--- src/rtl/axi4lite_cmd_master.sv ---
// Single-outstanding AXI4-Lite master: turns a valid/ready command stream into AXI4-Lite
// transactions and returns one response each. Define AXI4LITE_CMD_MASTER_RANGE_CHECK_EN to reject cmd_addr >= ADDR_LIMIT locally.
module axi4lite_cmd_master #(
   parameter int          AW         = 12,
   parameter int unsigned ADDR_LIMIT = 'h20
) (
   input  logic          clk,
   input  logic          reset_n,
   input  logic          cmd_valid,
   output logic          cmd_ready,
   input  logic          cmd_write,
   input  logic [AW-1:0] cmd_addr,
   input  logic [31:0]   cmd_wdata,
   input  logic [3:0]    cmd_wstrb,
   output logic          rsp_valid,
   input  logic          rsp_ready,
   output logic          rsp_write,
   output logic [31:0]   rsp_data,
   output logic [1:0]    rsp_resp,
   output logic [AW-1:0] m_awaddr,
   output logic          m_awvalid,
   input  logic          m_awready,
   output logic [31:0]   m_wdata,
   output logic [3:0]    m_wstrb,
   output logic          m_wvalid,
   input  logic          m_wready,
   input  logic [1:0]    m_bresp,
   input  logic          m_bvalid,
   output logic          m_bready,
   output logic [AW-1:0] m_araddr,
   output logic          m_arvalid,
   input  logic          m_arready,
   input  logic [31:0]   m_rdata,
   input  logic [1:0]    m_rresp,
   input  logic          m_rvalid,
   output logic          m_rready
);

   typedef enum logic [2:0] {
      IDLE, WADDR_DATA, WRESP, RADDR, RDATA, RESP
   } state_t;

   state_t        state_q, state_d;
   logic          cmd_ready_q, cmd_ready_d;
   logic          awvalid_q, awvalid_d;
   logic          wvalid_q, wvalid_d;
   logic          arvalid_q, arvalid_d;
   logic          bready_q, bready_d;
   logic          rready_q, rready_d;
   logic          aw_done_q, aw_done_d;
   logic          w_done_q, w_done_d;
   logic          rsp_valid_q, rsp_valid_d;
   logic          rsp_write_q, rsp_write_d;
   logic [31:0]   rsp_data_q, rsp_data_d;
   logic [1:0]    rsp_resp_q, rsp_resp_d;
   logic [AW-1:0] addr_q, addr_d;
   logic [31:0]   wdata_q, wdata_d;
   logic [3:0]    wstrb_q, wstrb_d;

   logic          aw_hs, w_hs, addr_illegal;
   logic          unused_bits;

   assign aw_hs = awvalid_q & m_awready;
   assign w_hs  = wvalid_q & m_wready;

`ifdef AXI4LITE_CMD_MASTER_RANGE_CHECK_EN
   assign addr_illegal = (32'(cmd_addr) >= ADDR_LIMIT);
`else
   assign addr_illegal = 1'b0;
`endif

   // Byte-lane bits of the address never reach the bus; the limit is dead in the default build.
   assign unused_bits = ^{cmd_addr[1:0], ADDR_LIMIT};

   always_comb begin
      state_d     = state_q;
      cmd_ready_d = cmd_ready_q;
      awvalid_d   = awvalid_q;
      wvalid_d    = wvalid_q;
      arvalid_d   = arvalid_q;
      bready_d    = bready_q;
      rready_d    = rready_q;
      aw_done_d   = aw_done_q;
      w_done_d    = w_done_q;
      rsp_valid_d = rsp_valid_q;
      rsp_write_d = rsp_write_q;
      rsp_data_d  = rsp_data_q;
      rsp_resp_d  = rsp_resp_q;
      addr_d      = addr_q;
      wdata_d     = wdata_q;
      wstrb_d     = wstrb_q;

      case (state_q)
         IDLE: begin
            cmd_ready_d = 1'b1;
            if (cmd_valid && cmd_ready_q) begin
               cmd_ready_d = 1'b0;
               addr_d      = {cmd_addr[AW-1:2], 2'b00};
               wdata_d     = cmd_wdata;
               wstrb_d     = cmd_wstrb;
               rsp_write_d = cmd_write;
               if (addr_illegal) begin
                  rsp_valid_d = 1'b1;
                  rsp_resp_d  = 2'b11;
                  rsp_data_d  = '0;
                  state_d     = RESP;
               end else if (cmd_write) begin
                  awvalid_d = 1'b1;
                  wvalid_d  = 1'b1;
                  aw_done_d = 1'b0;
                  w_done_d  = 1'b0;
                  state_d   = WADDR_DATA;
               end else begin
                  arvalid_d = 1'b1;
                  state_d   = RADDR;
               end
            end
         end
         // AW and W complete independently; move on once both have handshaken.
         WADDR_DATA: begin
            if (aw_hs) begin
               awvalid_d = 1'b0;
               aw_done_d = 1'b1;
            end
            if (w_hs) begin
               wvalid_d = 1'b0;
               w_done_d = 1'b1;
            end
            if ((aw_done_q || aw_hs) && (w_done_q || w_hs)) begin
               bready_d = 1'b1;
               state_d  = WRESP;
            end
         end
         WRESP: begin
            if (m_bvalid && bready_q) begin
               bready_d    = 1'b0;
               rsp_resp_d  = m_bresp;
               rsp_data_d  = '0;
               rsp_valid_d = 1'b1;
               state_d     = RESP;
            end
         end
         RADDR: begin
            if (arvalid_q && m_arready) begin
               arvalid_d = 1'b0;
               rready_d  = 1'b1;
               state_d   = RDATA;
            end
         end
         RDATA: begin
            if (m_rvalid && rready_q) begin
               rready_d    = 1'b0;
               rsp_data_d  = m_rdata;
               rsp_resp_d  = m_rresp;
               rsp_valid_d = 1'b1;
               state_d     = RESP;
            end
         end
         RESP: begin
            if (rsp_valid_q && rsp_ready) begin
               rsp_valid_d = 1'b0;
               cmd_ready_d = 1'b1;
               state_d     = IDLE;
            end
         end
         default: state_d = IDLE;
      endcase
   end

   always_ff @(posedge clk) begin
      if (!reset_n) begin
         state_q     <= IDLE;
         cmd_ready_q <= 1'b0;
         awvalid_q   <= 1'b0;
         wvalid_q    <= 1'b0;
         arvalid_q   <= 1'b0;
         bready_q    <= 1'b0;
         rready_q    <= 1'b0;
         aw_done_q   <= 1'b0;
         w_done_q    <= 1'b0;
         rsp_valid_q <= 1'b0;
         rsp_write_q <= 1'b0;
         rsp_data_q  <= '0;
         rsp_resp_q  <= '0;
      end else begin
         state_q     <= state_d;
         cmd_ready_q <= cmd_ready_d;
         awvalid_q   <= awvalid_d;
         wvalid_q    <= wvalid_d;
         arvalid_q   <= arvalid_d;
         bready_q    <= bready_d;
         rready_q    <= rready_d;
         aw_done_q   <= aw_done_d;
         w_done_q    <= w_done_d;
         rsp_valid_q <= rsp_valid_d;
         rsp_write_q <= rsp_write_d;
         rsp_data_q  <= rsp_data_d;
         rsp_resp_q  <= rsp_resp_d;
      end
   end

   // Command payload is only meaningful while a valid qualifies it, so it carries no reset.
   always_ff @(posedge clk) begin
      addr_q  <= addr_d;
      wdata_q <= wdata_d;
      wstrb_q <= wstrb_d;
   end

   assign cmd_ready = cmd_ready_q;
   assign rsp_valid = rsp_valid_q;
   assign rsp_write = rsp_write_q;
   assign rsp_data  = rsp_data_q;
   assign rsp_resp  = rsp_resp_q;
   assign m_awaddr  = addr_q;
   assign m_awvalid = awvalid_q;
   assign m_wdata   = wdata_q;
   assign m_wstrb   = wstrb_q;
   assign m_wvalid  = wvalid_q;
   assign m_bready  = bready_q;
   assign m_araddr  = addr_q;
   assign m_arvalid = arvalid_q;
   assign m_rready  = rready_q;

endmodule

--- config.mk ---
export PLATFORM = ihp-sg13g2
export DESIGN_NAME = axi4lite_cmd_master
export DESIGN_NICKNAME = d
export VERILOG_FILES = /design/src/rtl/axi4lite_cmd_master.sv
export SDC_FILE = /design/constraint.sdc
export NUM_CORES = 1
export LEC_CHECK = 0
export ABC_AREA = 1
export BUFFER_PORTS_ARGS = -buffer_cell sg13g2_buf_2
export CAP_MARGIN = 5
export CORE_ASPECT_RATIO = 1.5
export CORE_UTILIZATION = 23
export CTS_BUF_LIST = sg13g2_buf_8
export DETAILED_ROUTE_END_ITERATION = 7
export MAX_ROUTING_LAYER = Metal4
export PLACE_DENSITY_LB_ADDON = 0.08
export SLEW_MARGIN = 20
export SYNTH_ARGS = -nofsm -noshare
export SYNTH_HDL_FRONTEND = slang
export SYNTH_SLANG_ARGS = --single-unit
--- constraint.sdc ---
create_clock -name clk -period 2.6 [get_ports clk]
set_input_delay 0.26 -clock clk [delete_from_list [all_inputs] [get_ports clk]]
set_output_delay 0.26 -clock clk [all_outputs]
set_load 0.01 [all_outputs]
==> run_summary.xml, run 1 <==
<?xml version="1.0" encoding="UTF-8"?>
<metrics>
  <group name="run_status">
    <metric name="status" unit="">finished, violations left</metric>
    <metric name="violated_checks" unit="">max-fanout violations</metric>
  </group>
  <group name="logic_synthesis">
    <metric name="synth_top_area_cell" unit="">dfrbpq_1</metric>
    <metric name="netlist_area" unit="um2">7440</metric>
    <metric name="synth_top_cells_by_area" unit="">dfrbpq_1, mux2_1, nand2_1</metric>
    <metric name="syn_avg_cell_area" unit="um2">19.7</metric>
    <metric name="synth_seq_cells" unit="">93</metric>
    <metric name="yosys_warning_total" unit="">1</metric>
    <metric name="synth_cells" unit="">377</metric>
    <metric name="yosys.area.top_type_share" unit="%">61.2</metric>
    <metric name="sequential_to_total_area_share_from_yosys_stat" unit="%">61.2</metric>
    <metric name="synthDistinctLibCells" unit="">23</metric>
  </group>
  <group name="setup_path">
    <metric name="cell_by_cell_listing_of_the_critical_path" unit="">inv_1, nor3_1, nor2_1, nor2_2, buf_1, buf_1, nand3_1, a21oi_1</metric>
    <metric name="critical_path.slowest_cell" unit="">dfrbpq_1</metric>
    <metric name="critPathCaptureType" unit="">flip-flop</metric>
    <metric name="crit_path_frequent_cell" unit="">buf_1</metric>
    <metric name="critical_path_peak_fanout" unit="">8</metric>
    <metric name="timing.reg2reg.setup_slack" unit="ps">920</metric>
    <metric name="timing_worst_setup_path_type" unit="">flip-flop to flip-flop</metric>
    <metric name="critical_path.startpoint_type" unit="">flip-flop</metric>
    <metric name="timing.critical_path.arrival" unit="ps">1780</metric>
    <metric name="cp_data_required_time" unit="ps">2700</metric>
    <metric name="timing.critical_path.slowest_cell_delay" unit="ps">240</metric>
  </group>
  <group name="timing">
    <metric name="finalSetupViolations" unit="">0</metric>
    <metric name="fin_worst_skew" unit="ps">3.16</metric>
    <metric name="finalSetupTns" unit="ps">0</metric>
    <metric name="hold_ws" unit="ps">211</metric>
    <metric name="period_needed" unit="ps">1680</metric>
    <metric name="finalMaxSlewViolations" unit="">0</metric>
    <metric name="slew_hr" unit="%">82.9</metric>
    <metric name="max_freq" unit="GHz">0.597</metric>
    <metric name="final_min_period_over_clock_period" unit="%">64.5</metric>
    <metric name="hold_viol" unit="">0</metric>
    <metric name="grt_setup_unrepaired" unit="">no</metric>
    <metric name="number_of_max_fanout_violations_in_the_final_report" unit="">1</metric>
    <metric name="worst-slew-pin-transition" unit="ps">428</metric>
  </group>
  <group name="floorplan">
    <metric name="well_tap_count" unit="">0</metric>
    <metric name="coreArea" unit="um2">31500</metric>
    <metric name="die_x" unit="um">182</metric>
    <metric name="area_of_the_die" unit="um2">46400</metric>
    <metric name="die_height" unit="um">255</metric>
    <metric name="effective_utilization_at_floorplan" unit="%">23.6</metric>
    <metric name="design.portCount" unit="">196</metric>
    <metric name="row_count" unit="">57</metric>
  </group>
  <group name="layout">
    <metric name="number_of_inserted_diodes" unit="">0</metric>
    <metric name="fin_cells" unit="">674</metric>
    <metric name="post-route-cell-area" unit="um2">10100</metric>
    <metric name="drive_gt1_share" unit="%">31.5</metric>
    <metric name="flow.area_growth_from_synthesis" unit="%">35.6</metric>
    <metric name="layout.nets" unit="">767</metric>
  </group>
  <group name="drt">
    <metric name="wire_per_inst" unit="um">26.3</metric>
    <metric name="vias_per_cell" unit="">4.83</metric>
    <metric name="drt_drc_violations_left" unit="">0</metric>
    <metric name="detailroute.via_count" unit="">3257</metric>
    <metric name="drt_total_wl" unit="um">17800</metric>
    <metric name="route.antenna.remaining_nets" unit="">0</metric>
    <metric name="dr.pass1.iters" unit="">4</metric>
    <metric name="drt_first_iter_violations" unit="">73</metric>
  </group>
  <group name="cts">
    <metric name="worstSkewPairLatency" unit="ps">230</metric>
    <metric name="clock_sink_count" unit="">93</metric>
    <metric name="clock_path_buffers" unit="">2</metric>
    <metric name="cts_root_buffer" unit="">buf_8</metric>
    <metric name="clock_tree.htree_level_count" unit="">4</metric>
    <metric name="cts-buffers-inserted" unit="">17</metric>
    <metric name="cts_resized" unit="">0</metric>
    <metric name="postCtsSetupBuffers" unit="">0</metric>
    <metric name="path_clk_slew" unit="ps">30</metric>
    <metric name="cts.hold.buffers_added" unit="">0</metric>
    <metric name="cts_tree" unit="">built</metric>
  </group>
  <group name="pwr">
    <metric name="p_leak" unit="nW">1390</metric>
    <metric name="power.share.sequential" unit="%">55.6</metric>
    <metric name="internal-power" unit="mW">3.83</metric>
    <metric name="power_switching_share" unit="%">24.8</metric>
    <metric name="total_switching_power" unit="mW">1.26</metric>
    <metric name="max-vdd-ir-drop" unit="mV">6.30</metric>
    <metric name="combPwrFrac" unit="%">27.8</metric>
    <metric name="power_frac_clock" unit="%">16.7</metric>
    <metric name="power.density_cell_area" unit="nW/um2">505</metric>
  </group>
  <group name="placement">
    <metric name="place.gp.congestion" unit="">0.691</metric>
    <metric name="detailed_place.area" unit="um2">9670</metric>
    <metric name="numPlacedInstances" unit="">654</metric>
    <metric name="place_hpwl" unit="um">14600</metric>
    <metric name="portbufs" unit="">189</metric>
  </group>
  <group name="global_routing">
    <metric name="grt_remaining_overflow" unit="">0</metric>
    <metric name="grt_start_max_net_pins" unit="">17</metric>
    <metric name="grt.total_usage" unit="%">7.23</metric>
    <metric name="via_count_of_the_first_global_routing_pass" unit="">3760</metric>
    <metric name="grt_first_pass_wirelength" unit="um">26600</metric>
    <metric name="number_of_antenna_violations_at_the_first_check_in_global_routing" unit="">0</metric>
  </group>
  <group name="run">
    <metric name="maxCapViolCount" unit="">0</metric>
  </group>
  <group name="min_path">
    <metric name="kind_of_path_behind_the_tightest_hold_check" unit="">input port to flip-flop</metric>
  </group>
</metrics>
-- cells by family after synthesis --
logic type	synth area share, %
and+or+nand+nor	14.0
DFF	61.2
AOI/OAI and AO/OA	6.61
buffers and inverters	6.71
muxes	11.2
other	0.195
-- per-stage QoR --
step | power, mW | util, % | worst slack, ps
5_1_grt | 5.41 | 32.0 | 690
4_1_cts | 5.20 | 32.0 | 890
3_5_place_dp | 4.31 | 30.7 | 906
6_report | 5.10 | 32.0 | 924
3_3_place_gp | 4.30 | 30.7 | 920
2_1_floorplan | 3.70 | - | 1490
-- flip-flops by register name (all words and copies together) (netlist names), 2 cells and up --
name / cells
rsp_data: 32
m_wdata: 32
m_araddr: 10
rsp_resp: 2
m_wstrb: 4
state_q: 3
-- routing by layer --
metal   track usage [%]  part of all wire [%]  vias to the layer above  wire length [um]
Metal1                -                     -                     1817                 -
Metal2             12.2                    51                     1434              9120
Metal3             8.97                    49                        6              8610
Metal4                0                  0.12                        0                21
Metal5                -                     0                        -                 0
-- cells in the final DEF, fill, tap and decap left out, drive strengths merged --
master / netlist / layout
a21oi: 46 / 46
a22oi: 1 / 1
buf: 35 / 234
dfrbpq: 93 / 93
inv: 19 / 22
mux2: 46 / 46
nand2: 60 / 60
nand3: 37 / 37
nand3b: 1 / 1
nor2: 14 / 14
nor2b: 8 / 8
nor3: 7 / 7
o21ai: 7 / 7
or2: 1 / 1
tiehi: 1 / 93
tielo: 1 / 4
-- worst max-delay path: cells and delay by family, from the launching register on --
family / cells / cell delay [ps]
AO/OA/AOI/OAI: 1 / 80
buffers and inverters: 3 / 540
flip-flops: 1 / 240
AND/OR/NAND/NOR: 4 / 690
-- worst paths after layout --
check	from	end	cells past startpoint
max	state_q[2]	rsp_data[7]	8
min	m_rdata[24]	rsp_data[24]	3
max reg2reg	state_q[2]	rsp_data[7]	8
min reg2reg	w_done_q	w_done_q	2
-- power groups by stage --
stage                     Combinational (mW)  Sequential, mW  Clock, mW
after floorplan                        0.775            2.92          0
after global placement                  1.45            2.85          0
after detailed placement                1.44            2.86          0
after CTS                               1.45            2.84      0.900
after global routing                    1.58            2.88      0.947
final                                   1.41            2.83      0.850
-- area by class of cell --
cell class | count | area (um2)
clock inverters | 3 | 16.3
tie cells | 97 | 704
inverters | 19 | 120
fillers | 2106 | 21500
flip-flops and latches | 93 | 4560
clock buffers | 17 | 401
multi-input cells | 228 | 2370
repair buffers | 217 | 1920
-- synthesized netlist by cell type --
cell type,n
buf_4,6
nand3_1,37
o21ai_1,7
tielo,1
dfrbpq_1,93
mux2_1,46
buf_8,5
nor2_2,1
nand2_1,59
a22oi_1,1
inv_2,2
nor2b_1,8
nor3_1,6
nand3b_1,1
nand2_2,1
nor3_2,1
nor2_1,13
tiehi,1
inv_1,16
buf_1,24
or2_1,1
inv_8,1
a21oi_1,46
No activity file was read; power rests on OpenSTA's default activity.
==> run 2: changes to the inputs <==
- clock period: 2.6 -> 1.45 ns (I/O delays scaled with it)
==> run_summary.xml, run 2 (same netlist as run 1, synthesis figures left out) <==
<?xml version="1.0" encoding="UTF-8"?>
<metrics>
  <group name="drt">
    <metric name="drt_first_iter_violations" unit="">85</metric>
    <metric name="drt_drc_violations_left" unit="">0</metric>
    <metric name="drt_total_wl" unit="um">18000</metric>
    <metric name="detailroute.via_count" unit="">3293</metric>
    <metric name="vias_per_cell" unit="">4.79</metric>
    <metric name="route.antenna.remaining_nets" unit="">0</metric>
    <metric name="wire_per_inst" unit="um">26.2</metric>
    <metric name="dr.pass1.iters" unit="">4</metric>
  </group>
  <group name="cts">
    <metric name="cts_root_buffer" unit="">buf_8</metric>
    <metric name="worstSkewPairLatency" unit="ps">230</metric>
    <metric name="clock_path_buffers" unit="">2</metric>
    <metric name="postCtsSetupBuffers" unit="">0</metric>
    <metric name="cts-buffers-inserted" unit="">17</metric>
    <metric name="cts.hold.buffers_added" unit="">0</metric>
    <metric name="clock_tree.htree_level_count" unit="">4</metric>
    <metric name="cts_tree" unit="">built</metric>
    <metric name="clock_sink_count" unit="">93</metric>
    <metric name="path_clk_slew" unit="ps">30</metric>
  </group>
  <group name="setup_path">
    <metric name="ff2ff_path_depth" unit="">10</metric>
    <metric name="critical_path.slowest_cell" unit="">dfrbpq_1</metric>
    <metric name="critPathCaptureType" unit="">flip-flop</metric>
    <metric name="cell_by_cell_listing_of_the_critical_path" unit="">inv_2, nor3_2, inv_2, o21ai_1, nor2_2, buf_8, buf_8, buf_1, nand3_1, a21oi_1</metric>
    <metric name="timing.critical_path.slowest_cell_delay" unit="ps">270</metric>
    <metric name="worst_path_dominant_cell_family" unit="">buffers and inverters</metric>
    <metric name="r2r_end" unit="">rsp_data[8]</metric>
    <metric name="timing.critical_path.arrival" unit="ps">1410</metric>
    <metric name="cp_data_required_time" unit="ps">1560</metric>
    <metric name="critical_path.startpoint" unit="">state_q[1]</metric>
    <metric name="timing.reg2reg.setup_slack" unit="ps">150</metric>
    <metric name="number_of_buffers_and_inverters_on_the_critical_path" unit="">5</metric>
    <metric name="r2r_start" unit="">state_q[1]</metric>
    <metric name="critical_path_depth" unit="">10</metric>
    <metric name="critical_path.startpoint_type" unit="">flip-flop</metric>
    <metric name="timing_worst_setup_path_type" unit="">flip-flop to flip-flop</metric>
    <metric name="critical_path_peak_fanout" unit="">8</metric>
    <metric name="critPathCapture" unit="">rsp_data[8]</metric>
  </group>
  <group name="timing">
    <metric name="final_min_period_over_clock_period" unit="%">89.7</metric>
    <metric name="grt_setup_unrepaired" unit="">no</metric>
    <metric name="slew_hr" unit="%">90.6</metric>
    <metric name="period_needed" unit="ps">1300</metric>
    <metric name="fin_worst_skew" unit="ps">5.93</metric>
    <metric name="finalMaxSlewViolations" unit="">0</metric>
    <metric name="finalSetupViolations" unit="">0</metric>
    <metric name="number_of_max_fanout_violations_in_the_final_report" unit="">1</metric>
    <metric name="hold_viol" unit="">0</metric>
    <metric name="max_freq" unit="GHz">0.769</metric>
    <metric name="final_critical_path_setup_slack" unit="ps">150</metric>
    <metric name="worst-slew-pin-transition" unit="ps">235</metric>
    <metric name="finalSetupTns" unit="ps">0</metric>
  </group>
  <group name="floorplan">
    <metric name="die_height" unit="um">255</metric>
    <metric name="design.portCount" unit="">196</metric>
    <metric name="well_tap_count" unit="">0</metric>
    <metric name="row_count" unit="">57</metric>
    <metric name="area_of_the_die" unit="um2">46400</metric>
    <metric name="effective_utilization_at_floorplan" unit="%">23.6</metric>
    <metric name="die_x" unit="um">182</metric>
    <metric name="coreArea" unit="um2">31500</metric>
  </group>
  <group name="layout">
    <metric name="number_of_inserted_diodes" unit="">0</metric>
    <metric name="layout_common_cells" unit="">buf_2, dfrbpq_1, tiehi</metric>
    <metric name="seqCellArea" unit="um2">4560</metric>
    <metric name="layout.nets" unit="">781</metric>
    <metric name="multiInputGateArea" unit="um2">2380</metric>
    <metric name="layout.filler_cells" unit="">2155</metric>
    <metric name="drive_gt1_share" unit="%">32.3</metric>
    <metric name="post-route-cell-area" unit="um2">10200</metric>
    <metric name="layout_commonest_cell" unit="">buf_2</metric>
    <metric name="flow.area_growth_from_synthesis" unit="%">37.7</metric>
    <metric name="fin_cells" unit="">688</metric>
  </group>
  <group name="placement">
    <metric name="place.gp.congestion" unit="">0.677</metric>
    <metric name="detailed_place.area" unit="um2">9820</metric>
    <metric name="pre_cts_ws" unit="ps">109</metric>
    <metric name="portbufs" unit="">189</metric>
    <metric name="place_hpwl" unit="um">14900</metric>
    <metric name="numPlacedInstances" unit="">668</metric>
  </group>
  <group name="pwr">
    <metric name="max-vdd-ir-drop" unit="mV">5.81</metric>
    <metric name="power.density_cell_area" unit="nW/um2">906</metric>
    <metric name="p_leak" unit="nW">1370</metric>
    <metric name="design_power_total" unit="mW">9.28</metric>
  </group>
  <group name="global_routing">
    <metric name="grt.total_usage" unit="%">7.35</metric>
    <metric name="grt_remaining_overflow" unit="">0</metric>
    <metric name="via_count_of_the_first_global_routing_pass" unit="">3821</metric>
    <metric name="number_of_antenna_violations_at_the_first_check_in_global_routing" unit="">0</metric>
    <metric name="grt_first_pass_wirelength" unit="um">27300</metric>
    <metric name="grt_start_max_net_pins" unit="">17</metric>
  </group>
  <group name="run">
    <metric name="maxCapViolCount" unit="">0</metric>
  </group>
  <group name="run_status">
    <metric name="violated_checks" unit="">max-fanout violations</metric>
    <metric name="status" unit="">finished, violations left</metric>
  </group>
  <group name="min_path">
    <metric name="kind_of_path_behind_the_tightest_hold_check" unit="">input port to flip-flop</metric>
  </group>
</metrics>
## run 2: metal layers
metal	routed length [um]	GRT usage, %	up-vias
Metal5	0	-	-
Metal4	35	0	0
Metal3	8620	8.99	4
Metal2	9370	12.6	1436
Metal1	-	-	1853
## run 2: area by class of cell
class | instances | share of cell area [%]
Sequential cell | 93 | 44.5
Multi-Input combinational cell | 228 | 23.2
Timing Repair Buffer | 231 | 20.2
Tie cell | 97 | 6.87
Clock buffer | 17 | 3.91
Inverter | 19 | 1.17
Clock inverter | 3 | 0.159
## run 2: how the worst min path moves through the flow
stage,start,endpoint,slack (ps),cells past startpoint
after floorplan,m_rdata[0],rsp_data[0],260,2
after detailed placement,rsp_data[28],rsp_data[28],300,2
after global placement,w_done_q,w_done_q,290,2
after global routing,m_rdata[7],rsp_data[7],40,3
after CTS,m_rdata[11],rsp_data[11],60,3
final,m_rdata[26],rsp_data[26],90,3
## run 2: worst reg2reg max path, stage by stage, from the launching register on
cell and delay, ps:
dfrbpq_1 270, inv_2 50, nor3_2 130, inv_2 70, o21ai_1 130, nor2_2 60
buf_8 100, buf_8 90, buf_1 140, nand3_1 60, a21oi_1 70
## run 2: through the flow
step                      utilization (%)  hold slack, ps
after floorplan                         -             259
after global placement               31.1             285
after detailed placement             31.1             296
after CTS                            32.5            59.8
after global routing                 32.5            42.3
final                                32.5            91.8
## run 2: power breakdown
group	internal, mW	switching (mW)
Sequential	4.76	0.329
Clock	0.861	0.680
Combinational	1.34	1.31
Total	6.96	2.32
## run 2: timing repair
action,in CTS,in global routing
gates resized for setup,0,2
setup endpoints to repair,0,9
endpoints found under the hold margin,0,0
==> run 3: changes to the inputs <==
- CELL_PAD_IN_SITES_DETAIL_PLACEMENT: unset -> 1
- CELL_PAD_IN_SITES_GLOBAL_PLACEMENT: unset -> 2
==> run_summary.xml, run 3 (same netlist as run 1, synthesis figures left out) <==
<?xml version="1.0" encoding="UTF-8"?>
<metrics>
  <group name="min_path">
    <metric name="kind_of_path_behind_the_tightest_hold_check" unit="">input port to flip-flop</metric>
    <metric name="min_from" unit="">m_rdata[30]</metric>
    <metric name="hold-path-cell-count" unit="">3</metric>
  </group>
  <group name="global_routing">
    <metric name="number_of_antenna_violations_at_the_first_check_in_global_routing" unit="">0</metric>
    <metric name="grt_first_pass_wirelength" unit="um">28500</metric>
    <metric name="grt_start_max_net_pins" unit="">17</metric>
    <metric name="grt.total_usage" unit="%">7.83</metric>
    <metric name="via_count_of_the_first_global_routing_pass" unit="">3877</metric>
    <metric name="grt_remaining_overflow" unit="">0</metric>
  </group>
  <group name="setup_path">
    <metric name="cp_data_required_time" unit="ps">1560</metric>
    <metric name="critPathCaptureType" unit="">flip-flop</metric>
    <metric name="critical_path_peak_fanout" unit="">8</metric>
    <metric name="timing.reg2reg.setup_slack" unit="ps">170</metric>
    <metric name="timing.critical_path.arrival" unit="ps">1390</metric>
    <metric name="timing_worst_setup_path_type" unit="">flip-flop to flip-flop</metric>
    <metric name="ff2ff_path_depth" unit="">7</metric>
    <metric name="r2r_start" unit="">state_q[1]</metric>
    <metric name="critical_path.startpoint_type" unit="">flip-flop</metric>
    <metric name="critical_path.startpoint" unit="">state_q[1]</metric>
  </group>
  <group name="timing">
    <metric name="finalSetupTns" unit="ps">0</metric>
    <metric name="final_min_period_over_clock_period" unit="%">88.5</metric>
    <metric name="finalSetupViolations" unit="">0</metric>
    <metric name="finalMaxSlewViolations" unit="">0</metric>
    <metric name="number_of_max_fanout_violations_in_the_final_report" unit="">1</metric>
    <metric name="fin_worst_skew" unit="ps">5.83</metric>
    <metric name="hold_viol" unit="">0</metric>
    <metric name="slew_hr" unit="%">91.6</metric>
    <metric name="worst-slew-pin-transition" unit="ps">211</metric>
    <metric name="period_needed" unit="ps">1280</metric>
    <metric name="grt_setup_unrepaired" unit="">no</metric>
    <metric name="max_freq" unit="GHz">0.779</metric>
  </group>
  <group name="cts">
    <metric name="cts_tree" unit="">built</metric>
    <metric name="cts.hold.buffers_added" unit="">0</metric>
    <metric name="clock_sink_count" unit="">93</metric>
    <metric name="cts-buffers-inserted" unit="">17</metric>
    <metric name="cts_root_buffer" unit="">buf_8</metric>
    <metric name="worstSkewPairLatency" unit="ps">230</metric>
    <metric name="clock_path_buffers" unit="">2</metric>
    <metric name="clock_tree.htree_level_count" unit="">4</metric>
    <metric name="path_clk_slew" unit="ps">30</metric>
  </group>
  <group name="floorplan">
    <metric name="design.portCount" unit="">196</metric>
    <metric name="die_x" unit="um">182</metric>
    <metric name="well_tap_count" unit="">0</metric>
    <metric name="die_height" unit="um">255</metric>
    <metric name="row_count" unit="">57</metric>
    <metric name="effective_utilization_at_floorplan" unit="%">23.6</metric>
    <metric name="area_of_the_die" unit="um2">46400</metric>
    <metric name="coreArea" unit="um2">31500</metric>
  </group>
  <group name="placement">
    <metric name="numPlacedInstances" unit="">670</metric>
    <metric name="place_hpwl" unit="um">16000</metric>
    <metric name="place.gp.congestion" unit="">0.698</metric>
    <metric name="portbufs" unit="">189</metric>
  </group>
  <group name="layout">
    <metric name="drive_gt1_share" unit="%">33.0</metric>
    <metric name="layout_common_cells" unit="">buf_2, dfrbpq_1, tiehi</metric>
    <metric name="number_of_inserted_diodes" unit="">0</metric>
    <metric name="layout.nets" unit="">783</metric>
    <metric name="layout_commonest_cell" unit="">buf_2</metric>
    <metric name="fin_cells" unit="">690</metric>
    <metric name="flow.area_growth_from_synthesis" unit="%">38.7</metric>
  </group>
  <group name="drt">
    <metric name="wire_per_inst" unit="um">27.9</metric>
    <metric name="vias_per_cell" unit="">4.84</metric>
    <metric name="route.antenna.remaining_nets" unit="">0</metric>
    <metric name="drt_first_iter_violations" unit="">75</metric>
    <metric name="drt_drc_violations_left" unit="">0</metric>
    <metric name="drt_total_wl" unit="um">19300</metric>
    <metric name="dr.pass1.iters" unit="">4</metric>
    <metric name="detailroute.via_count" unit="">3337</metric>
  </group>
  <group name="run">
    <metric name="maxCapViolCount" unit="">0</metric>
  </group>
  <group name="run_status">
    <metric name="status" unit="">finished, violations left</metric>
    <metric name="violated_checks" unit="">max-fanout violations</metric>
  </group>
  <group name="pwr">
    <metric name="power.density_cell_area" unit="nW/um2">908</metric>
    <metric name="p_leak" unit="nW">1320</metric>
    <metric name="max-vdd-ir-drop" unit="mV">6.90</metric>
  </group>
</metrics>
run 3: changes by cell type in the layout (fill, tap and decap cells not counted), sizes merged:
cell  change
buf       +2
run 3: power breakdown:
group	total (mW)	internal (mW)	switching, mW
sequential	5.08	4.76	0.318
combinational	2.75	1.39	1.36
clock	1.54	0.861	0.681
run 3: cell type report:
type / instances / area (um2)
clock buffer: 17 / 401
clock inverter: 3 / 16.3
fill: 2305 / 21200
inverter: 19 / 120
multi-input combinational: 228 / 2380
sequential: 93 / 4560
tie: 97 / 704
timing repair buffer: 233 / 2150
run 3: final timing paths:
path,end
setup reg to reg,m_wdata[2]
setup / recovery,m_wdata[2]
hold / removal,rsp_data[30]
hold reg to reg,rsp_data[30]
run 3: per-layer routing:
layer	wire length, um	GRT usage [%]
Metal2	9820	13.5
Metal3	9360	9.48
Metal4	100	0
Metal5	0	-
run 3: critical path: stages, from the launching register on:
cell and delay [ps]:
dfrbpq_1 210, buf_1 140, nor3_2 120, nand2_2 110, buf_8 100, buf_2 130, buf_1 180, mux2_1 170
run 3: repair_timing:
action | CTS | global route
gates resized for setup | 1 | 2
cloned | 0 | 0
endpoints found under the setup margin | 24 | 39
endpoints found under the hold margin | 0 | 0
setup buffers | 0 | 0
run 3: metrics by stage:
stage	utilization, %	instance area [um2]	power [mW]	hold WS, ps	setup slack, ps
CTS	32.7	10300	9.55	68.2	41.2
global placement	31.3	9890	7.90	287	153
floorplan	-	8130	6.63	259	339
global route	32.7	10300	9.93	65.6	4.64
finish	32.7	10300	9.37	94.1	167
detailed placement	31.4	9900	7.94	294	-35.7
